--- src/rtl/maxpool_stream_if.sv ---
// Valid/ready stream bundle for the pooling engine: pixel input side and
// pooled-result output side. The engine uses the slave view; the producer
// and consumer around it use the master view.
interface maxpool_stream_if #(
   parameter int DATA_W = 16
);
   logic              in_valid;
   logic              in_ready;
   logic [DATA_W-1:0] in_data;
   logic              out_valid;
   logic              out_ready;
   logic [DATA_W-1:0] out_data;
   logic              out_last;

   modport slave (
      input  in_valid, in_data, out_ready,
      output in_ready, out_valid, out_data, out_last
   );

   modport master (
      output in_valid, in_data, out_ready,
      input  in_ready, out_valid, out_data, out_last
   );
endinterface

--- src/rtl/maxpool_stream.sv ---
// Streaming POOLxPOOL max/average pooling over a raster-ordered feature map.
// One row of partial window results is kept; a pooled value is emitted on the
// cycle after the last pixel of each window is accepted.
module maxpool_stream #(
   parameter int DATA_W = 16,
   parameter int IMG_W  = 28,
   parameter int IMG_H  = 28,
   parameter int POOL   = 2,
   parameter int SIGNED = 1
) (
   input  logic                 clk,
   input  logic                 rst,
   input  logic                 flush,
   input  logic                 mode,
   maxpool_stream_if.slave      bus
);
   localparam int LOG2P = $clog2(POOL);
   localparam int SH    = 2 * LOG2P;
   localparam int ACC_W = DATA_W + SH;
   localparam int NG    = IMG_W / POOL;
   localparam int COL_W = $clog2(IMG_W);
   localparam int ROW_W = $clog2(IMG_H);
   localparam int G_W   = (NG > 1) ? $clog2(NG) : 1;

   generate
      if ((IMG_W % POOL) != 0) begin : g_bad_img_w
         $error("maxpool_stream: IMG_W must be a multiple of POOL");
      end
      if ((IMG_H % POOL) != 0) begin : g_bad_img_h
         $error("maxpool_stream: IMG_H must be a multiple of POOL");
      end
      if (POOL < 2 || POOL > 8 || (POOL & (POOL - 1)) != 0) begin : g_bad_pool
         $error("maxpool_stream: POOL must be a power of two in 2..8");
      end
   endgenerate

   logic [COL_W-1:0]  r_col;
   logic [ROW_W-1:0]  r_row;
   logic              r_mode;
   logic              r_out_valid;
   logic [DATA_W-1:0] r_out_data;
   logic              r_out_last;
   logic [ACC_W-1:0]  r_buf [NG];

   logic                    w_in_ready;
   logic                    w_accept;
   logic [G_W-1:0]          w_g;
   logic                    w_win_first;
   logic                    w_win_last;
   logic                    w_col_end;
   logic                    w_row_end;
   logic [ACC_W-1:0]        w_px;
   logic [ACC_W-1:0]        w_acc;
   logic signed [ACC_W-1:0] w_px_s;
   logic signed [ACC_W-1:0] w_acc_s;
   logic                    w_px_gt;
   logic [ACC_W-1:0]        w_max;
   logic [ACC_W-1:0]        w_sum;
   logic signed [ACC_W-1:0] w_sum_s;
   logic signed [ACC_W-1:0] w_avg_sr;
   logic [ACC_W-1:0]        w_avg;
   logic [ACC_W-1:0]        w_comb;
   logic [ACC_W-1:0]        w_res;
   logic                    w_unused;

   // Handshake: the only stall is a pending result that is not being taken.
   assign w_in_ready = !r_out_valid || bus.out_ready;
   assign w_accept   = bus.in_valid && w_in_ready && !flush;

   // Window coordinates of the pixel currently on the input.
   assign w_g         = G_W'(r_col >> LOG2P);
   assign w_win_first = (r_col[LOG2P-1:0] == '0) && (r_row[LOG2P-1:0] == '0);
   assign w_win_last  = (r_col[LOG2P-1:0] == '1) && (r_row[LOG2P-1:0] == '1);
   assign w_col_end   = (r_col == COL_W'(IMG_W - 1));
   assign w_row_end   = (r_row == ROW_W'(IMG_H - 1));

   // Extend the pixel to accumulator width so sums of POOL*POOL pixels cannot overflow.
   assign w_px    = {{SH{(SIGNED != 0) && bus.in_data[DATA_W-1]}}, bus.in_data};
   assign w_acc   = r_buf[w_g];
   assign w_px_s  = w_px;
   assign w_acc_s = w_acc;
   assign w_px_gt = (SIGNED != 0) ? (w_px_s > w_acc_s) : (w_px > w_acc);
   assign w_max   = w_px_gt ? w_px : w_acc;
   assign w_sum   = w_acc + w_px;

   // Average divides by POOL*POOL with a shift; signed sums floor toward minus infinity.
   assign w_sum_s  = w_sum;
   assign w_avg_sr = w_sum_s >>> SH;
   assign w_avg    = (SIGNED != 0) ? w_avg_sr : (w_sum >> SH);

   assign w_comb   = r_mode ? w_sum : w_max;
   assign w_res    = r_mode ? w_avg : w_max;
   assign w_unused = &{1'b0, w_res[ACC_W-1:DATA_W]};

   // Raster counters, per-frame mode latch and the output result register.
   always_ff @(posedge clk or posedge rst) begin
      if (rst) begin
         r_col       <= '0;
         r_row       <= '0;
         r_mode      <= 1'b0;
         r_out_valid <= 1'b0;
         r_out_data  <= '0;
         r_out_last  <= 1'b0;
      end else if (flush) begin
         r_col       <= '0;
         r_row       <= '0;
         r_out_valid <= 1'b0;
      end else begin
         if (w_accept) begin
            if (r_col == '0 && r_row == '0) begin
               r_mode <= mode;
            end
            if (w_col_end) begin
               r_col <= '0;
               r_row <= w_row_end ? '0 : r_row + 1'b1;
            end else begin
               r_col <= r_col + 1'b1;
            end
         end
         if (w_accept && w_win_last) begin
            r_out_valid <= 1'b1;
            r_out_data  <= w_res[DATA_W-1:0];
            r_out_last  <= w_col_end && w_row_end;
         end else if (bus.out_ready) begin
            r_out_valid <= 1'b0;
         end
      end
   end

   // Row buffer of partial window results; the last window pixel bypasses it.
   always_ff @(posedge clk) begin
      if (w_accept && !w_win_last) begin
         r_buf[w_g] <= w_win_first ? w_px : w_comb;
      end
   end

   assign bus.in_ready  = w_in_ready;
   assign bus.out_valid = r_out_valid;
   assign bus.out_data  = r_out_data;
   assign bus.out_last  = r_out_last;
endmodule

--- src/flat_wrapper.sv ---
// flat-port wrapper written by rule: the top's interface ports become plain ports
module maxpool_stream_flat 
#(
   parameter int DATA_W = 16,
   parameter int IMG_W  = 28,
   parameter int IMG_H  = 28,
   parameter int POOL   = 2,
   parameter int SIGNED = 1
)
  (clk, rst, flush, mode, bus_in_valid, bus_in_data, bus_out_ready, bus_in_ready, bus_out_valid, bus_out_data, bus_out_last);
  maxpool_stream_if #(.DATA_W(DATA_W)) bus_i ();
  input  logic clk;
  input  logic rst;
  input  logic flush;
  input  logic mode;
  input wire logic [$bits(bus_i.in_valid)-1:0] bus_in_valid;
  input wire logic [$bits(bus_i.in_data)-1:0] bus_in_data;
  input wire logic [$bits(bus_i.out_ready)-1:0] bus_out_ready;
  output wire logic [$bits(bus_i.in_ready)-1:0] bus_in_ready;
  output wire logic [$bits(bus_i.out_valid)-1:0] bus_out_valid;
  output wire logic [$bits(bus_i.out_data)-1:0] bus_out_data;
  output wire logic [$bits(bus_i.out_last)-1:0] bus_out_last;
  assign bus_i.in_valid = bus_in_valid;
  assign bus_i.in_data = bus_in_data;
  assign bus_i.out_ready = bus_out_ready;
  assign bus_in_ready = bus_i.in_ready;
  assign bus_out_valid = bus_i.out_valid;
  assign bus_out_data = bus_i.out_data;
  assign bus_out_last = bus_i.out_last;
  maxpool_stream #(.DATA_W(DATA_W), .IMG_W(IMG_W), .IMG_H(IMG_H), .POOL(POOL), .SIGNED(SIGNED)) u_core (.clk(clk), .rst(rst), .flush(flush), .mode(mode), .bus(bus_i));
endmodule
--- config.mk ---
export PLATFORM = ihp-sg13g2
export DESIGN_NAME = maxpool_stream_flat
export DESIGN_NICKNAME = d
export VERILOG_FILES = /design/src/rtl/maxpool_stream_if.sv /design/src/rtl/maxpool_stream.sv /design/src/flat_wrapper.sv
export SDC_FILE = /design/constraint.sdc
export NUM_CORES = 1
export LEC_CHECK = 0
export ABC_CLOCK_PERIOD_IN_PS = 8200
export BUFFER_PORTS_ARGS = -buffer_cell sg13g2_buf_2
export CORE_ASPECT_RATIO = 1.1
export CORE_MARGIN = 24
export CORE_UTILIZATION = 58
export CTS_CLUSTER_SIZE = 7
export DETAILED_ROUTE_END_ITERATION = 12
export MAX_ROUTING_LAYER = Metal4
export PLACE_DENSITY = 0.77
export SLEW_MARGIN = 20
export SYNTH_ARGS = -nofsm -noshare
export SYNTH_HDL_FRONTEND = slang
export SYNTH_SLANG_ARGS = --single-unit
--- constraint.sdc ---
create_clock -name clk -period 8.2 [get_ports clk]
set_clock_uncertainty 0.2 [all_clocks]
set_input_delay 1.64 -clock clk [delete_from_list [all_inputs] [get_ports clk]]
set_output_delay 1.64 -clock clk [all_outputs]
set_load 0.005 [all_outputs]
--- ihp-sg13g2_excerpts/config.mk ---
# Excerpt of ihp-sg13g2/config.mk
# The design's config.mk overrides what is set with ?=.
export DONT_USE_CELLS += \
sg13g2_lgcp_1 \
sg13g2_sighold \
sg13g2_slgcp_1 \
sg13g2_dfrbp_2
export CORE_MARGIN ?= 17.5
export PLACE_DENSITY ?= 0.65
export MIN_ROUTING_LAYER    ?= Metal2
export MAX_ROUTING_LAYER    ?= Metal5
--- ihp-sg13g2_excerpts/tech.lef ---
# Excerpt of ihp-sg13g2/lef/sg13g2_tech.lef
LAYER Metal2
  TYPE ROUTING ;
  DIRECTION VERTICAL ;
  PITCH 0.48 ;
  WIDTH 0.20 ;
END Metal2
LAYER Metal3
  TYPE ROUTING ;
  DIRECTION HORIZONTAL ;
  PITCH 0.42 ;
  WIDTH 0.20 ;
END Metal3
LAYER Metal4
  TYPE ROUTING ;
  DIRECTION VERTICAL ;
  PITCH 0.48 ;
  WIDTH 0.20 ;
END Metal4
LAYER Metal5
  TYPE ROUTING ;
  DIRECTION HORIZONTAL ;
  PITCH 0.42 ;
  WIDTH 0.20 ;
END Metal5
# Excerpt of ihp-sg13g2/lef/sg13g2_stdcell.lef
SITE CoreSite
  CLASS CORE ;
  SIZE 0.48 BY 3.78 ;
END CoreSite
--- ihp-sg13g2_excerpts/setRC.tcl ---
# Excerpt of ihp-sg13g2/setRC.tcl
# kohm/um and pF/um, for estimates until the routed wires are extracted.
set_layer_rc -layer Metal2 -resistance 2.53519E-03 -capacitance 1.69121E-04
set_layer_rc -layer Metal3 -resistance 1.54329E-03 -capacitance 1.82832E-04
set_layer_rc -layer Metal4 -resistance 6.31424E-04 -capacitance 1.66454E-04
set_layer_rc -layer Metal5 -resistance 6.84051E-04 -capacitance 8.57431E-05
set_wire_rc -signal -resistance 2.07259E-03 -capacitance 1.73072E-04
set_wire_rc -clock -resistance 2.48603E-03 -capacitance 1.44812E-04
--- ihp-sg13g2_excerpts/cells.lib ---
/* An excerpt, not the whole library; the values are those that the flow read. It holds, for a
   selection of cell families, the type with the most total area after synthesis of run 1. It also
   covers part of the worst setup path after layout of run 1. Delay tables are given for some arcs
   of that path, cut to the rows and columns near its slews and loads. Other cells, attributes and
   tables are omitted. */
/* ihp-sg13g2/lib/sg13g2_stdcell_typ_1p20V_25C.lib */
library (sg13g2_stdcell_typ_1p20V_25C) {
  delay_model : table_lookup;
  capacitive_load_unit (1,pf);
  leakage_power_unit : "1pW";
  time_unit : "1ns";
  voltage_unit : "1V";
  input_threshold_pct_fall : 50;
  input_threshold_pct_rise : 50;
  nom_temperature : 25;
  nom_voltage : 1.2;
  output_threshold_pct_fall : 50;
  output_threshold_pct_rise : 50;
  slew_lower_threshold_pct_fall : 20;
  slew_lower_threshold_pct_rise : 20;
  slew_upper_threshold_pct_fall : 80;
  slew_upper_threshold_pct_rise : 80;
  operating_conditions (sg13g2_stdcell_typ_1p20V_25C) {
    process : 1;
    temperature : 25;
    voltage : 1.2;
  }
  lu_table_template (TIMING_DELAY_7x7ds1) {
    variable_1 : input_net_transition;
    variable_2 : total_output_net_capacitance;
  }
  cell (sg13g2_buf_1) {
    area : 7.2576;
    pin (X) {
      direction : "output";
      function : "A";
      timing () {
        related_pin : "A";
        timing_sense : positive_unate;
        timing_type : combinational;
        cell_fall (TIMING_DELAY_7x7ds1) {
          index_1 ("0.0186, 0.0966, 0.174");
          index_2 ("0.039, 0.0648, 0.108");
          values ( \
            "0.142774, 0.200168, 0.296146", \
            "0.177085, 0.234525, 0.330515", \
            "0.198522, 0.256115, 0.352066" \
          );
        }
      }
    }
    pin (A) {
      direction : "input";
      capacitance : 0.00226339;
      rise_capacitance : 0.00229273;
      fall_capacitance : 0.00223405;
    }
  }
  cell (sg13g2_dfrbpq_1) {
    area : 48.9888;
    cell_leakage_power : 510.516;
    pin (Q) {
      direction : "output";
      function : "IQ";
    }
    pin (CLK) {
      direction : "input";
      capacitance : 0.00276968;
      rise_capacitance : 0.00296935;
      fall_capacitance : 0.00253673;
    }
    pin (D) {
      direction : "input";
      capacitance : 0.00141962;
      rise_capacitance : 0.00140953;
      fall_capacitance : 0.00142972;
    }
    pin (RESET_B) {
      direction : "input";
      capacitance : 0.00508666;
      rise_capacitance : 0.00509659;
      fall_capacitance : 0.00507838;
    }
    ff (IQ,IQN) {
      clear : "RESET_B'";
      clocked_on : "CLK";
      next_state : "D";
    }
  }
  cell (sg13g2_mux2_1) {
    area : 18.144;
    cell_leakage_power : 246.339;
    pin (X) {
      direction : "output";
      function : "(!S*A0)+(S*A1)";
    }
    pin (A0) {
      direction : "input";
      capacitance : 0.00278055;
      rise_capacitance : 0.00282301;
      fall_capacitance : 0.00273808;
    }
    pin (A1) {
      direction : "input";
      capacitance : 0.00288461;
      rise_capacitance : 0.0029269;
      fall_capacitance : 0.00284232;
    }
    pin (S) {
      direction : "input";
      capacitance : 0.00505031;
      rise_capacitance : 0.00509659;
      fall_capacitance : 0.00500403;
    }
  }
  cell (sg13g2_nand2_1) {
    area : 7.2576;
    cell_leakage_power : 81.2456;
    pin (Y) {
      direction : "output";
      function : "!(A*B)";
    }
    pin (A) {
      direction : "input";
      capacitance : 0.00288593;
      rise_capacitance : 0.00292764;
      fall_capacitance : 0.00284422;
    }
    pin (B) {
      direction : "input";
      capacitance : 0.00297812;
      rise_capacitance : 0.00309603;
      fall_capacitance : 0.0028602;
    }
  }
  cell (sg13g2_nand3_1) {
    area : 9.072;
    pin (Y) {
      direction : "output";
      function : "!(A*B*C)";
      timing () {
        related_pin : "C";
        timing_sense : negative_unate;
        timing_type : combinational;
        cell_rise (TIMING_DELAY_7x7ds1) {
          index_1 ("0.0186, 0.0966");
          index_2 ("0.001, 0.0234");
          values ( \
            "0.0313866, 0.0958941", \
            "0.0617536, 0.139592" \
          );
        }
      }
    }
    pin (A) {
      direction : "input";
      capacitance : 0.00287977;
      rise_capacitance : 0.00291574;
      fall_capacitance : 0.0028438;
    }
    pin (B) {
      direction : "input";
      capacitance : 0.00300949;
      rise_capacitance : 0.00311491;
      fall_capacitance : 0.00290407;
    }
    pin (C) {
      direction : "input";
      capacitance : 0.00297917;
      rise_capacitance : 0.00310025;
      fall_capacitance : 0.00285809;
    }
  }
  cell (sg13g2_o21ai_1) {
    area : 9.072;
    cell_leakage_power : 126.64;
    pin (Y) {
      direction : "output";
      function : "!((A1+A2)*B1)";
      timing () {
        related_pin : "A1";
        timing_sense : negative_unate;
        timing_type : combinational;
        cell_rise (TIMING_DELAY_7x7ds1) {
          index_1 ("0.0966, 0.174, 0.3294");
          index_2 ("0.0234, 0.039");
          values ( \
            "0.256032, 0.363672", \
            "0.283765, 0.391799", \
            "0.334521, 0.447091" \
          );
        }
      }
    }
    pin (A1) {
      direction : "input";
      capacitance : 0.00337155;
      rise_capacitance : 0.00346418;
      fall_capacitance : 0.00327892;
    }
    pin (A2) {
      direction : "input";
      capacitance : 0.0033406;
      rise_capacitance : 0.00352754;
      fall_capacitance : 0.00315366;
    }
    pin (B1) {
      direction : "input";
      capacitance : 0.00320963;
      rise_capacitance : 0.00329962;
      fall_capacitance : 0.00311964;
    }
  }
  cell (sg13g2_or2_1) {
    area : 9.072;
    pin (X) {
      direction : "output";
      function : "(A+B)";
      timing () {
        related_pin : "A";
        timing_sense : positive_unate;
        timing_type : combinational;
        cell_fall (TIMING_DELAY_7x7ds1) {
          index_1 ("0.0966, 0.174, 0.3294");
          index_2 ("0.001, 0.0234");
          values ( \
            "0.122088, 0.187558", \
            "0.142595, 0.209748", \
            "0.172335, 0.242905" \
          );
        }
      }
    }
    pin (A) {
      direction : "input";
      capacitance : 0.00246875;
      rise_capacitance : 0.0024593;
      fall_capacitance : 0.00247819;
    }
    pin (B) {
      direction : "input";
      capacitance : 0.00229712;
      rise_capacitance : 0.00234896;
      fall_capacitance : 0.00224527;
    }
  }
}
Word level (Yosys, flattened, before mapping)
Memories as Yosys holds them, arrays and structs flattened.
Cells that the tools add are included.
{"block": "totals", "mem_bits_rw": 252, "elab_cells": 52, "out_inout_bits": 19, "in_bits": 22, "mem_count": 1, "reg_bits": 29}
{"block": "classes", "n_bitwise": 3, "reduce_logical": 20, "n_lt_le_gt_ge": 1, "n_addsub": 3, "mux": 16, "n_eq_ne": 2}
{"memory": "u_core.r_buf", "depth": 14, "word_bits": 18, "read_ports": 1, "rd_clocked_by_memory_dff": 0, "wr": 1, "line": "maxpool_stream.sv:43", "rtl": "logic [ACC_W-1:0] r_buf [NG];"}
{"cell": "18-bit 2-to-1 mux", "count": 3}
{"cell": "5-bit 2-to-1 mux", "count": 7}
{"cell": "18-bit adder", "count": 1}
{"cell": "16-bit by 18-bit > comparator with 1-bit output", "count": 1}
{"cell": "16-bit 2-to-1 mux", "count": 1}
{"cell": "5-bit by 1-bit adder with 5-bit output (second input constant)", "count": 2}
{"cell": "5-bit == test (second input constant)", "count": 2}
{"cell": "5-bit logical NOT", "count": 2}
{"cell": "1-bit logical AND", "count": 8}
{"cell": "1-bit 2-to-1 mux", "count": 5}
{"cell": "2-bit AND reduction", "count": 2}
{"cell": "2-bit nonzero test", "count": 2}
{"cell": "1-bit logical NOT", "count": 3}
{"cell": "1-bit NOT", "count": 3}
{"cell": "3-bit AND reduction", "count": 1}
{"cell": "3-bit nonzero test", "count": 1}
{"cell": "1-bit logical OR", "count": 1}

Longest topological paths before layout
Gate-level depths: netlist of run 1.
{"block": "depth", "depth_word": 7, "ltp_mapped": 24, "ltp_nobuf": 12}

Least setup slack after synthesis of run 1
Ideal clock, no wire load.
{"block": "synth_timing", "kind": "input to register", "startpoint": "input port bus_in_data[15]", "endpoint": "memory u_core.r_buf[10][15] (netlist bit)", "path_stages": 18, "t_required_ns": 7.873, "path_buffers": 8, "setup_ns": 0.127, "arrival_ns": 3.477, "path_slack_ns": 4.396, "path_cell_list": "buf_1 > buf_1 > nor2_1 > a22oi_1 > a221oi_1 > buf_2 > and4_1 > buf_2 > and4_1 > buf_4 > a21o_1 > or2_2 > buf_8 > mux2_1 > buf_2 > buf_2 > or3_1 > o21ai_1"}
{"block": "synth_between", "elab_chain_len": 4}
{"element": "start, declared", "line": "flat_wrapper.sv:17", "rtl": "input wire logic [$bits(bus_i.in_data)-1:0] bus_in_data;"}
{"element": "16-bit by 18-bit > comparator with 1-bit output", "line": "maxpool_stream.sv:82", "rtl": "assign w_px_gt = (SIGNED != 0) ? (w_px_s > w_acc_s) : (w_px > w_acc);"}
{"element": "18-bit 2-to-1 mux", "line": "maxpool_stream.sv:83", "rtl": "assign w_max = w_px_gt ? w_px : w_acc;"}
{"element": "18-bit 2-to-1 mux", "line": "maxpool_stream.sv:91", "rtl": "assign w_comb = r_mode ? w_sum : w_max;"}
{"element": "18-bit 2-to-1 mux *", "line": "maxpool_stream.sv:133", "rtl": "r_buf[w_g] <= w_win_first ? w_px : w_comb;"}
{"element": "end, declared", "line": "maxpool_stream.sv:43"}
Mark *: on every way between the ends. The rest lies on a longest branch, timed or not.

Final worst setup path of run 1
{"block": "layout_timing", "startpoint": "register u_core.r_col[2]", "endpoint": "memory u_core.r_buf[1][12] (netlist bit)"}
{"block": "layout_between", "elab_chain_len": 5}
{"element": "start, declared", "line": "maxpool_stream.sv:37", "rtl": "logic [COL_W-1:0] r_col;"}
{"element": "start signal, assigned", "line": "maxpool_stream.sv:117", "rtl": "r_col <= r_col + 1'b1;"}
{"element": "memory 14 x 18 bit"}
{"element": "16-bit by 18-bit > comparator with 1-bit output", "line": "maxpool_stream.sv:82"}
{"element": "18-bit 2-to-1 mux", "line": "maxpool_stream.sv:83"}
{"element": "18-bit 2-to-1 mux", "line": "maxpool_stream.sv:91"}
{"element": "18-bit 2-to-1 mux", "line": "maxpool_stream.sv:133"}
Parallel ways exist; a longest one is shown, timed or not.

The excerpt's cells in the synthesized netlist of run 1
{"lib_cell": "dfrbpq_1", "count": 281, "total_area_um2": 13765.9}
{"lib_cell": "mux2_1", "count": 125, "total_area_um2": 2268.0}
{"lib_cell": "nand2_1", "count": 298, "total_area_um2": 2162.8}
{"lib_cell": "o21ai_1", "count": 230, "total_area_um2": 2086.6}
{"lib_cell": "nand3_1", "count": 123, "total_area_um2": 1115.9}
{"lib_cell": "buf_1", "count": 139, "total_area_um2": 1008.8}
{"lib_cell": "or2_1", "count": 14, "total_area_um2": 127.0}
{"lib_cell": "other types (33)", "count": 865, "total_area_um2": 10138.9}
{"lib_cell": "total", "count": 2075, "total_area_um2": 32673.8}

Slew, load and delay along the final worst setup path of run 1
Extracted parasitics: loads include the wires, and delays are computed at the effective capacitance, not at the whole load.
{"block": "layout_path_start", "kind": "register to register", "launch_clk_at_ns": 0.3103}
{"lib_cell": "dfrbpq_1", "pins": "CLK->Q", "edge_in_out": "rise->rise", "input_wire_delay_ns": 0.0000, "input_transition_ns": 0.0244, "fanout": 8, "load_cap_pF": 0.0373, "cell_delay_ns": 0.2626, "out_arrival_ns": 0.5729}
{"lib_cell": "buf_1", "pins": "A->X", "edge_in_out": "rise->rise", "input_wire_delay_ns": 0.0007, "input_transition_ns": 0.1563, "fanout": 7, "load_cap_pF": 0.0491, "cell_delay_ns": 0.2369, "out_arrival_ns": 0.8105}
{"lib_cell": "buf_1", "pins": "A->X", "edge_in_out": "rise->rise", "input_wire_delay_ns": 0.0015, "input_transition_ns": 0.2050, "fanout": 8, "load_cap_pF": 0.0562, "cell_delay_ns": 0.2668, "out_arrival_ns": 1.0789}
{"lib_cell": "buf_1", "pins": "A->X", "edge_in_out": "rise->rise", "input_wire_delay_ns": 0.0020, "input_transition_ns": 0.2335, "fanout": 8, "load_cap_pF": 0.0421, "cell_delay_ns": 0.2348, "out_arrival_ns": 1.3156}
{"lib_cell": "buf_1", "pins": "A->X", "edge_in_out": "rise->rise", "input_wire_delay_ns": 0.0004, "input_transition_ns": 0.1772, "fanout": 8, "load_cap_pF": 0.0524, "cell_delay_ns": 0.2516, "out_arrival_ns": 1.5676}
{"lib_cell": "buf_1", "pins": "A->X", "edge_in_out": "rise->rise", "input_wire_delay_ns": 0.0016, "input_transition_ns": 0.2183, "fanout": 8, "load_cap_pF": 0.0417, "cell_delay_ns": 0.2307, "out_arrival_ns": 1.7999}
{"lib_cell": "buf_1", "pins": "A->X", "edge_in_out": "rise->rise", "input_wire_delay_ns": 0.0006, "input_transition_ns": 0.1756, "fanout": 8, "load_cap_pF": 0.0434, "cell_delay_ns": 0.2267, "out_arrival_ns": 2.0271}
{"lib_cell": "mux2_1", "pins": "S->X", "edge_in_out": "rise->fall", "input_wire_delay_ns": 0.0005, "input_transition_ns": 0.1821, "fanout": 1, "load_cap_pF": 0.0068, "cell_delay_ns": 0.2118, "out_arrival_ns": 2.2394}
{"lib_cell": "nand3_1", "pins": "C->Y", "edge_in_out": "fall->rise", "input_wire_delay_ns": 0.0001, "input_transition_ns": 0.0444, "fanout": 1, "load_cap_pF": 0.0044, "cell_delay_ns": 0.0519, "out_arrival_ns": 2.2914}
{"lib_cell": "nand4_1", "pins": "D->Y", "edge_in_out": "rise->fall", "input_wire_delay_ns": 0.0000, "input_transition_ns": 0.0625, "fanout": 3, "load_cap_pF": 0.0199, "cell_delay_ns": 0.2487, "out_arrival_ns": 2.5401}
{"lib_cell": "or2_1", "pins": "A->X", "edge_in_out": "fall->fall", "input_wire_delay_ns": 0.0005, "input_transition_ns": 0.2453, "fanout": 2, "load_cap_pF": 0.0102, "cell_delay_ns": 0.1844, "out_arrival_ns": 2.7250}
{"lib_cell": "buf_1", "pins": "A->X", "edge_in_out": "fall->fall", "input_wire_delay_ns": 0.0001, "input_transition_ns": 0.0514, "fanout": 8, "load_cap_pF": 0.0391, "cell_delay_ns": 0.1571, "out_arrival_ns": 2.8822}
{"lib_cell": "nand2_1", "pins": "B->Y", "edge_in_out": "fall->rise", "input_wire_delay_ns": 0.0004, "input_transition_ns": 0.1260, "fanout": 1, "load_cap_pF": 0.0038, "cell_delay_ns": 0.0688, "out_arrival_ns": 2.9514}
{"lib_cell": "o21ai_1", "pins": "B1->Y", "edge_in_out": "rise->fall", "input_wire_delay_ns": 0.0000, "input_transition_ns": 0.0489, "fanout": 3, "load_cap_pF": 0.0166, "cell_delay_ns": 0.1094, "out_arrival_ns": 3.0608}
{"lib_cell": "o21ai_1", "pins": "A1->Y", "edge_in_out": "fall->rise", "input_wire_delay_ns": 0.0002, "input_transition_ns": 0.1580, "fanout": 7, "load_cap_pF": 0.0376, "cell_delay_ns": 0.3755, "out_arrival_ns": 3.4364}
{"lib_cell": "nand3_1", "pins": "B->Y", "edge_in_out": "rise->fall", "input_wire_delay_ns": 0.0005, "input_transition_ns": 0.3917, "fanout": 5, "load_cap_pF": 0.0290, "cell_delay_ns": 0.3640, "out_arrival_ns": 3.8009}
{"lib_cell": "a21oi_2", "pins": "A2->Y", "edge_in_out": "fall->rise", "input_wire_delay_ns": 0.0003, "input_transition_ns": 0.2917, "fanout": 2, "load_cap_pF": 0.0118, "cell_delay_ns": 0.1508, "out_arrival_ns": 3.9521}
{"lib_cell": "o21ai_1", "pins": "A2->Y", "edge_in_out": "rise->fall", "input_wire_delay_ns": 0.0001, "input_transition_ns": 0.0991, "fanout": 1, "load_cap_pF": 0.0049, "cell_delay_ns": 0.0818, "out_arrival_ns": 4.0340}
{"lib_cell": "a221oi_1", "pins": "A2->Y", "edge_in_out": "fall->rise", "input_wire_delay_ns": 0.0000, "input_transition_ns": 0.0780, "fanout": 7, "load_cap_pF": 0.0503, "cell_delay_ns": 0.5778, "out_arrival_ns": 4.6118}
{"lib_cell": "buf_1", "pins": "A->X", "edge_in_out": "rise->rise", "input_wire_delay_ns": 0.0020, "input_transition_ns": 0.6709, "fanout": 8, "load_cap_pF": 0.0385, "cell_delay_ns": 0.2938, "out_arrival_ns": 4.9076}
{"lib_cell": "a22oi_1", "pins": "B2->Y", "edge_in_out": "rise->fall", "input_wire_delay_ns": 0.0003, "input_transition_ns": 0.1650, "fanout": 1, "load_cap_pF": 0.0062, "cell_delay_ns": 0.1024, "out_arrival_ns": 5.0102}
{"block": "layout_path_end", "arrival_ns": 5.0103, "t_required_ns": 8.1751, "path_slack_ns": 3.1648}

==> run metrics, run 1 <==
status finished, final reports clean; final hold vios 0; dpl cells approximately 2300; # Post-CTS Setup Buffers 0; XOR/XNOR Fraction of Synth Area between 1.5 and 2%; Antenna Nets Post-Route 0; worst hold margin roughly 0.081 ns; Initial Util roughly three fifths; post-synthesis compound-gate area fraction between 10% and 20%; WP data arrival 5.01 ns; TritonRoute pass-1 iters 5; PortBufs 40; DR vias/cell 6.89; worst-path maximum fanout 8; clock sinks 281; Tot Pwr about 4200 µW; Metal4 wire length about 6.3 mm; I/O Pins 41; routability cong. 0.726; CTS H-tree lvls 3; post-synthesis sequential area ratio approximately 42%; max-fanout violation count 0; DR WL Metal3 around 34 mm; DP Worst Slack 3.39 ns; max-cap violations 0; commonest non-fill, non-tap cells in the layout nand2_1 (298), dfrbpq_1 (281), tiehi (252); DR WL/cell 32.4 µm; Antenna diodes 0; post-synthesis instance area approximately 0.033 mm²; fin crit period 5.04 ns; Core Region 0.0555 mm²; Leakage Power 1.47 µW; first-pass GRT wire length 114 mm; Well Taps 0; Chip Height between 200 and 300 µm; filler instances about 2800; CP startpoint kind flop; Max Slew Vio Count 0; Hold Buf Count CTS 0; remaining global-route overflow 0; worst hold-check path type reg2reg; setup ws final between 3 and 4 ns; Unique masters post-synth 40; Avg Inst Size Synth ~16 µm²; Slew HR ~56%; Slew @ Worst Pin roughly 1.1 ns; power per cell area approximately 120 mW/mm²; die area roughly 0.081 mm²; period utilisation layout between 60% and 70%; commonest non-fill, non-tap cell in the layout nand2_1; Post-Synthesis Cells around 2100; CTS tree done; clk root buf buf_8; Max Fclk just under 200 MHz; setup tns final 0 ns; Crit Path Class reg2reg; initial antenna violation count 0; DIE WIDTH roughly 270 µm; vias in the first global route ~15000; First DRT Iteration DRCs approximately 1500; Num CTS Buffers 50; final wirelength roughly 75 mm; post-synthesis mux area share around a tenth; Worst setup EP type flop; Setup Viol. Count Final 0; share of cells above drive strength 1 under 10%; post-synthesis simple-gate area fraction 20.4%; Resize count post-CTS 0; Worst Path Required around 8.2 ns; Tot GR Track Use 16.3%; DRC 0; Std-Cell Rows 65; Worst-path clk slew ~0.02 ns; Final Non-Filler Cells around 2300; Metal2 WL 35.3 mm; worst vdd ir 4.20 mV; Via Count 16100; main flop type after synthesis dfrbpq_1; DP HPWL ~58 mm; main combinational cell family by area after synthesis simple AND/OR/NAND/NOR gates; RSZ-0062 raised after global routing false; Area growth syn-to-layout 7.71%; Yosys reg bits roughly 280; largest net degree at the start of global routing 9; yosys warns 1; Clk Latency, worst-skew pair ~0.32 ns; layout net count roughly 2300; CTS max path bufs 3
==> final cells by class <==
cell class              count  area, µm²  area share (%)
flip-flops and latches    281      13800            39.1
clock buffers              58       2430            6.92
inverters                  95        526            1.50
multi-input cells        1416      14900            42.4
repair buffers            227       1720            4.89
tie cells                 252       1830            5.20
clock inverters             1       5.44          0.0155
==> state kept, by name, summed over array words and instances (netlist names) <==
signal,flops
u_core.r_row,5
u_core.bus.out_valid,1
u_core.r_buf,252
u_core.bus.out_data,16
u_core.bus.out_last,1
u_core.r_mode,1
u_core.r_col,5
==> worst paths after layout <==
path / startpoint / end / slack [ns] / depth (start not counted)
setup / recovery: u_core.r_col[2]$_DFFE_PP0P_ / u_core.r_buf[1][12]$_DFFE_PP_ / 3.16 / 20
hold / removal: u_core.r_buf[4][9]$_DFFE_PP_ / u_core.r_buf[4][9]$_DFFE_PP_ / 0.08 / 2
setup reg to reg: u_core.r_col[2]$_DFFE_PP0P_ / u_core.r_buf[1][12]$_DFFE_PP_ / 3.16 / 20
hold reg to reg: u_core.r_buf[4][9]$_DFFE_PP_ / u_core.r_buf[4][9]$_DFFE_PP_ / 0.08 / 2
max in group asynchronous: rst / u_core.bus.out_data[0]$_DFFE_PP0P_ / 5.65 / 5
min in group asynchronous: rst / u_core.r_row[1]$_DFFE_PP0P_ / 1.46 / 2
==> where the power goes <==
part,total (µW),switching (µW),internal (µW)
clock network,1390,449,943
registers,1990,38.8,1950
logic,817,540,277
==> critical path, cell delays in order (launching register included) <==
cell and delay, ns:
dfrbpq_1 0.26, buf_1 0.24, buf_1 0.27, buf_1 0.23, buf_1 0.25, buf_1 0.23, buf_1 0.23, mux2_1 0.21
nand3_1 0.05, nand4_1 0.25, or2_1 0.18, buf_1 0.16, nand2_1 0.07, o21ai_1 0.11, o21ai_1 0.38, nand3_1 0.36
a21oi_2 0.15, o21ai_1 0.08, a221oi_1 0.58, buf_1 0.29, a22oi_1 0.10
==> Yosys cell counts (all sizes together), types with 27 or more instances <==
cell type  count  share of area [%]
o21ai        230                6.4
dfrbpq       281                 42
nand4         42                1.4
nor3          33               0.96
xnor2         33                1.5
a21o          27                1.0
a21oi         72                2.1
nand3        123                3.4
inv           95                1.6
nor2         133                3.0
nand2        300                6.7
mux2         125                6.9
nand2b        41                1.1
and2          29               0.81
a22oi         95                3.2
buf          282                 11
==> through the flow <==
stage | util, % | instance area (µm²)
2_1_floorplan | - | 34500
3_3_place_gp | 59.0 | 32800
3_5_place_dp | 59.0 | 32800
4_1_cts | 63.4 | 35200
5_1_grt | 63.4 | 35200
6_report | 63.4 | 35200
==> cells by family (layout without fill, tap and decap cells) <==
logic type,count (synthesis),after routing
other,1,252
flip-flops,281,281
AO/OA/AOI/OAI,450,450
AND/OR/NAND/NOR,782,782
XOR/XNOR,34,34
multiplexers,150,150
buffers and inverters,377,381
==> per-layer routing <==
layer | share of wire (%) | global-route usage [%] | up-vias
Metal1 | - | - | 7597
Metal3 | 45 | 18.9 | 936
Metal4 | 8.4 | 0.931 | 0
Metal5 | 0 | - | -
Metal2 | 47 | 28.4 | 7529
No activity file was read; power rests on OpenSTA's default activity.
==> run 2: changes to the inputs <==
ABC_AREA = 1   (was unset)
ABC_CLOCK_PERIOD_IN_PS = 4400   (was 8200)
CORE_UTILIZATION = 56   (was 58)
PLACE_DENSITY = 0.79   (was 0.77)
clock period = 4.4 ns   (was 8.2 ns; I/O delays follow)
==> run 2 against run 1 <==
  * Core utilization increased by 0.90 points
  * Cell count decreased by 12%
  * Via count decreased by 21%
  * Hold slack better by 0.018 ns
  * Count of clock-buffer cells in the layout unchanged
  * Synthesized area down 17%
  * Flip-flop and latch count did not move
  * Combinational power is 110% higher
  * Critical path type unchanged
  * Critical endpoint is now u_core.r_buf[0][12]$_DFFE_PP_
  * Largest cell class is now flip-flops and latches
  * Highest routed layer unchanged
==> run metrics, run 2 <==
Num CTS Buffers 50 (unchanged); top-area cell type share of the netlist area 51.0% (was 42.1%); first-pass GRT wire length 83.2 mm (was 114 mm); I/O Pins 41 (unchanged); Avg Inst Size Synth 16.1 µm² (was 15.7 µm²); PortBufs 40 (unchanged); worst hold margin 0.0987 ns (was 0.0810 ns); Crit Path Class reg2reg (unchanged); power per cell area 273 mW/mm² (was 119 mW/mm²); Tot GR Track Use 13.4% (was 16.3%); CP startpoint kind flop (unchanged); post-synthesis instance area 0.0270 mm² (was 0.0327 mm²); commonest non-fill, non-tap cell in the layout nor2_1 (was nand2_1); Leakage Power 1.25 µW (was 1.47 µW); Metal2 WL 26.9 mm (was 35.3 mm); Reg area 0.0138 mm² (unchanged); Slew HR 67.3% (was 55.5%); die area 0.0716 mm² (was 0.0815 mm²); First DRT Iteration DRCs 772 (was 1457); Setup Viol. Count Final 0 (unchanged); clk root buf buf_8 (unchanged); CTS tree done (unchanged); multi-input logic area 0.0103 mm² (was 0.0149 mm²); largest reg by FF count u_core.r_buf (unchanged); DR WL Metal3 22.9 mm (was 33.8 mm); vias in the first global route 12500 (was 15400); Antenna Nets Post-Route 0 (unchanged); Antenna diodes 0 (unchanged); Unique masters post-synth 35 (was 40); largest net degree at the start of global routing 9 (unchanged); main area contributors after synthesis dfrbpq_1 (51%), a21oi_1 (10%), nor2_1 (8.2%) (was dfrbpq_1 (42%), mux2_1 (6.9%), nand2_1 (6.6%)); Max Slew Vio Count 0 (unchanged); Chip Height 278 µm (was 297 µm); setup tns final 0 ns (unchanged); yosys warns 1 (unchanged); Post-Synthesis Cells 1676 (was 2075); clock sinks 281 (unchanged); Via Count 12700 (was 16100); DP HPWL 40.5 mm (was 58.3 mm); Hold Buf Count CTS 0 (unchanged); fin crit period 3.86 ns (was 5.04 ns); Worst setup EP type flop (unchanged); max-cap violations 0 (unchanged); remaining global-route overflow 0 (unchanged); status finished, final reports clean (unchanged); DRC 0 (unchanged); Std-Cell Rows 60 (was 65); Worst Path Required 4.37 ns (was 8.18 ns); CTS H-tree lvls 3 (unchanged); Resize count post-CTS 0 (unchanged); Yosys reg bits 281 (unchanged); post-synthesis sequential area ratio 51.0% (was 42.1%); RSZ-0062 raised after global routing false (unchanged); Area growth syn-to-layout 12.8% (was 7.71%); commonest non-fill, non-tap cells in the layout nor2_1 (304), a21oi_1 (301), dfrbpq_1 (281) (was nand2_1 (298), dfrbpq_1 (281), tiehi (252)); Max Fclk 259 MHz (was 199 MHz); Worst-path clk slew 0.03 ns (was 0.02 ns); initial antenna violation count 0 (unchanged); WP data arrival 3.83 ns (was 5.01 ns); DR vias/cell 6.20 (was 6.89); routability cong. 0.630 (was 0.726); main flop type after synthesis dfrbpq_1 (unchanged); final wirelength 52.7 mm (was 75.4 mm); DIE WIDTH 257 µm (was 274 µm); DR WL/cell 25.7 µm (was 32.4 µm); Synth area leader dfrbpq_1 (unchanged); filler instances 2290 (was 2768); Well Taps 0 (unchanged); worst hold-check path type reg2reg (unchanged); CTS max path bufs 3 (unchanged); final hold vios 0 (unchanged); TritonRoute pass-1 iters 5 (unchanged); Initial Util 57.0% (was 58.8%); most frequent cell after synthesis nor2_1 (was nand2_1); max reg flops 252 (unchanged); commonest cells in the netlist nor2_1 (304), a21oi_1 (301), dfrbpq_1 (281) (was nand2_1 (298), dfrbpq_1 (281), o21ai_1 (230)); Metal4 wire length 2.92 mm (was 6.32 mm); worst vdd ir 5.37 mV (was 4.20 mV); period utilisation layout 87.7% (was 61.4%); worst-path maximum fanout 8 (unchanged); layout net count 2065 (was 2345); Clk Latency, worst-skew pair 0.32 ns (about the same); # Post-CTS Setup Buffers 0 (unchanged); share of cells above drive strength 1 8.44% (was 5.15%); max-fanout violation count 0 (unchanged); Slew @ Worst Pin 0.820 ns (was 1.12 ns); Core Region 0.0474 mm² (was 0.0555 mm²)
[run 2: cell count changes after synthesis, sizes merged, moves of 29 or more]
cell | previous run | this run
nor2 | 133 | 310
o21ai | 230 | 66
buf | 282 | 138
xnor2 | 33 | 4
nand4 | 42 | 6
nand3 | 123 | 57
a21oi | 72 | 304
mux2 | 125 | 11
nand2 | 300 | 219
[run 2: worst paths after layout]
path / start / endpoint / slack (ns) / cells after the start
worst max-delay path: u_core.r_col[2]$_DFFE_PP0P_ / u_core.r_buf[0][12]$_DFFE_PP_ / 0.54 / 26
worst min-delay path: u_core.r_buf[0][17]$_DFFE_PP_ / u_core.r_buf[0][17]$_DFFE_PP_ / 0.1 / 2
worst max register to register: u_core.r_col[2]$_DFFE_PP0P_ / u_core.r_buf[0][12]$_DFFE_PP_ / 0.54 / 26
worst min register to register: u_core.r_buf[0][17]$_DFFE_PP_ / u_core.r_buf[0][17]$_DFFE_PP_ / 0.1 / 2
max in group asynchronous: rst / u_core.bus.out_data[8]$_DFFE_PP0P_ / 2.64 / 5
min in group asynchronous: rst / u_core.r_row[1]$_DFFE_PP0P_ / 0.62 / 2
[run 2: routing by layer]
layer   part of all wire, %  global-route usage, %  vias up
Metal4                  5.5                  0.188        0
Metal5                    0                      -        -
Metal3                   43                   15.0      483
Metal1                    -                      -     6358
Metal2                   51                   24.8     5861
[run 2: cells by family (layout without fill, tap and decap cells)]
group                     count (synthesis)  count (layout)  synth area share [%]
and+or+nand+nor                         657             657                  19.6
AOI/OAI and AO/OA                       497             497                  17.8
DFF                                     281             281                  51.0
buffers and inverters                   225             348                  10.7
muxes                                    11              11                 0.747
xor gates and xnor gates                  4               4                 0.215
other                                     1             252                0.0269
[run 2: final cells by class]
type / count / share of cell area, %
inverter: 87 / 1.70
tie: 252 / 6.01
clock inverter: 1 / 0.0179
timing repair buffer: 202 / 5.09
multi-input combinational: 1169 / 33.9
clock buffer: 58 / 8.00
sequential: 281 / 45.2
[run 2: report_power, final]
group	internal, µW	switching (µW)
Clock	1760	809
Sequential	3880	117
Combinational	510	1220
Total	6150	2150
[run 2: per-stage QoR]
stage / std cells / power, µW / setup WS, ns / cell area, µm² / util [%]
after CTS: 2050 / 8270 / 0.580 / 30400 / 64.3
after global placement: 1991 / 5650 / 0.765 / 28000 / 59.1
final: 2050 / 8290 / 0.541 / 30400 / 64.3
after global routing: 2050 / 8620 / 0.173 / 30400 / 64.3
after detailed placement: 1991 / 5700 / 0.632 / 28000 / 59.1
after floorplan: 1927 / 5470 / 1.58 / 28800 / -
[run 2: critical path: stages (launching register included)]
cell	delay, ns
dfrbpq_1	0.29
nand2_2	0.22
inv_8	0.05
buf_1	0.15
buf_1	0.22
buf_1	0.19
a22oi_1	0.09
nand2_1	0.06
a22oi_1	0.12
nand2_1	0.08
inv_1	0.07
nand2_1	0.06
nand2_1	0.08
inv_1	0.06
nand2_1	0.09
nor3_1	0.19
nand2_1	0.10
nand2_1	0.04
nand2_1	0.05
nand3_1	0.06
nand3_1	0.13
buf_1	0.18
o21ai_1	0.18
nand3_1	0.11
o21ai_1	0.21
buf_1	0.29
a21oi_1	0.12
==> run 3: changes to the inputs <==
CELL_PAD_IN_SITES_DETAIL_PLACEMENT = 1   (was unset)
CELL_PAD_IN_SITES_GLOBAL_PLACEMENT = 2   (was unset)
CORE_UTILIZATION = 38   (was 56)
PLACE_DENSITY = unset   (was 0.79)
PLACE_DENSITY_LB_ADDON = 0.1   (was unset)
==> run 3 against run 2 <==
  * Count of clock-buffer cells in the layout unchanged
  * Worst setup slack got worse by 0.088 ns
  * First-iteration DRC count fell by 31%
  * Core utilization shrank 21 points
  * Global-route usage down 2.2 points
  * Die area up 38%
  * Sequential share of layout area down 0.29 points
  * Hold slack got worse by 0.0033 ns
  * Design area rose by 0.64%
  * Critical path depth decreased by 3
  * Largest cell class unchanged
  * Highest routed layer unchanged
==> run metrics, run 3 (synthesis gave the netlist of run 2 again) <==
DP Worst Slack 0.429 ns (was 0.632 ns); Chip Height 327 µm (was 278 µm); largest net degree at the start of global routing 9 (unchanged); slowest stage delay, CP 0.33 ns (was 0.29 ns); Resize count post-CTS 0 (unchanged); WP data arrival 3.93 ns (was 3.83 ns); hold path startpoint u_core.bus.out_last$_DFFE_PP0P_ (was u_core.r_buf[0][17]$_DFFE_PP_); Worst Path Required 4.39 ns (was 4.37 ns); Antenna Nets Post-Route 0 (unchanged); register share of total power 47.3% (was 48.2%); Area growth syn-to-layout 13.5% (was 12.8%); final wirelength 61.1 mm (was 52.7 mm); CP startpoint kind flop (unchanged); Core Region 0.0701 mm² (was 0.0474 mm²); Setup Viol. Count Final 0 (unchanged); max reg flops 252 (unchanged); CP max stage cell dfrbpq_1 (unchanged); Well Taps 0 (unchanged); Num CTS Buffers 50 (unchanged); Std-Cell Rows 73 (was 60); DRC 0 (unchanged); Max Fclk 253 MHz (was 259 MHz); fin crit period 3.95 ns (was 3.86 ns); # Post-CTS Setup Buffers 0 (unchanged); remaining global-route overflow 0 (unchanged); status finished, final reports clean (unchanged); Antenna diodes 0 (unchanged); Max Slew Vio Count 0 (unchanged); I/O Pins 41 (unchanged); setup ws final 0.452 ns (was 0.541 ns); Net Sw Frac 26.8% (was 25.9%); max-cap violations 0 (unchanged); Initial Util 38.5% (was 57.0%); max-fanout violation count 0 (unchanged); Clk Latency, worst-skew pair 0.34 ns (was 0.32 ns); TritonRoute pass-1 iters 4 (was 5); CP startpoint u_core.r_col[2]$_DFFE_PP0P_ (unchanged); Crit Path Class reg2reg (unchanged); Worst-path clk slew 0.03 ns (about the same); worst-path maximum fanout 8 (unchanged); DP HPWL 47.2 mm (was 40.5 mm); power per cell area 276 mW/mm² (was 273 mW/mm²); worst vdd ir 5.23 mV (was 5.37 mV); Comb power frac 21.7% (was 20.9%); clock sinks 281 (unchanged); clk root buf buf_8 (unchanged); layout net count 2075 (was 2065); CTS H-tree lvls 3 (unchanged); period utilisation layout 89.7% (was 87.7%); PortBufs 40 (unchanged); die area 0.0989 mm² (was 0.0716 mm²); worst hold-check path type reg2reg (unchanged); commonest non-fill, non-tap cell in the layout nor2_1 (unchanged); first-pass GRT wire length 93.2 mm (was 83.2 mm); Tot GR Track Use 11.2% (was 13.4%); Post-Layout Inst Area 0.0306 mm² (was 0.0304 mm²); DR vias/cell 5.87 (was 6.20); Leakage Power 2.44 µW (was 1.25 µW); RR Startpoint u_core.r_col[2]$_DFFE_PP0P_ (unchanged); Slew @ Worst Pin 0.946 ns (was 0.820 ns); Placed Instance Area 0.0282 mm² (was 0.0280 mm²); First DRT Iteration DRCs 534 (was 772); switching pwr 2260 µW (was 2150 µW); DR WL/cell 29.6 µm (was 25.7 µm); DIE WIDTH 302 µm (was 257 µm); setup tns final 0 ns (unchanged); P_int 6180 µW (was 6150 µW); Via Count 12100 (was 12700); clock share of power 31.0% (about the same); RSZ-0062 raised after global routing false (unchanged); Slew HR 62.3% (was 67.3%); CTS tree done (unchanged); initial antenna violation count 0 (unchanged); Final Core Density 43.7% (was 64.3%); final hold vios 0 (unchanged); largest reg by FF count u_core.r_buf (unchanged); Worst setup EP type flop (unchanged); critical path, cell by cell nand2_2 > inv_8 > buf_4 > buf_4 > buf_1 > a22oi_1 > nand2_1 > a22oi_1 > nand2_1 > nand2_1 > nand2_1 > inv_1 > nor4_1 > nand4_1 > nand3_1 > buf_1 > buf_1 > a21oi_1 > o21ai_1 > nand3_1 > o21ai_1 > buf_1 > a21oi_1; Hold Buf Count CTS 0 (unchanged); vias in the first global route 13000 (was 12500); commonest non-fill, non-tap cells in the layout nor2_1 (304), a21oi_1 (301), dfrbpq_1 (281) (unchanged); routability cong. 0.565 (was 0.630); share of cells above drive strength 1 9.66% (was 8.44%); CTS max path bufs 3 (unchanged)
run 3: cell types whose count changed in the layout (fill, tap and decap cells not counted), sizes merged:
cell and delta:
buf +10
run 3: per-layer routing:
layer | up-vias | share of wire (%) | global-route usage [%] | routed length (µm)
Metal4 | 0 | 0.91 | 0 | 554
Metal3 | 62 | 47 | 13.9 | 28600
Metal1 | 6383 | - | - | -
Metal5 | - | 0 | - | 0
Metal2 | 5657 | 52 | 19.2 | 31900
run 3: metrics by stage:
step                      hold WS (ns)  power [µW]  instances
after detailed placement        0.0900        5870       2001
after CTS                       0.0989        8490       2060
final                           0.0953        8440       2060
after global placement          0.0887        5840       2001
after floorplan                 0.0719        5470       1927
after global routing             0.115        8840       2060
run 3: layout make-up:
class,count,area (µm²)
clock buffer,58,2430
clock inverter,1,5.44
fill,4891,39400
inverter,87,517
multi-input combinational,1169,10300
sequential,281,13800
tie,252,1830
timing repair buffer,212,1750
run 3: worst paths after layout:
path	end	slack, ns	cells past startpoint
worst min register to register	u_core.bus.out_last$_DFFE_PP0P_	0.1	2
max in group asynchronous	u_core.bus.out_data[8]$_DFFE_PP0P_	2.72	4
worst min-delay path	u_core.bus.out_last$_DFFE_PP0P_	0.1	2
min in group asynchronous	u_core.bus.out_data[1]$_DFFE_PP0P_	0.71	2
worst max-delay path	u_core.r_buf[11][3]$_DFFE_PP_	0.45	23
worst max register to register	u_core.r_buf[11][3]$_DFFE_PP_	0.45	23
run 3: worst max-delay path: cells and delay by family, from the launching register on:
kind            cells  cell delay, ns
compound gates      6            0.74
buf+inv             8            1.24
flops               1            0.33
simple gates        9            1.27
run 3: power by group through the flow:
stage | clock, µW | combinational [µW] | sequential [µW]
floorplan | 0 | 1490 | 3980
CTS | 2640 | 1850 | 4000
finish | 2620 | 1830 | 4000
detailed placement | 0 | 1840 | 4030
global route | 2740 | 2080 | 4020
global placement | 0 | 1820 | 4020
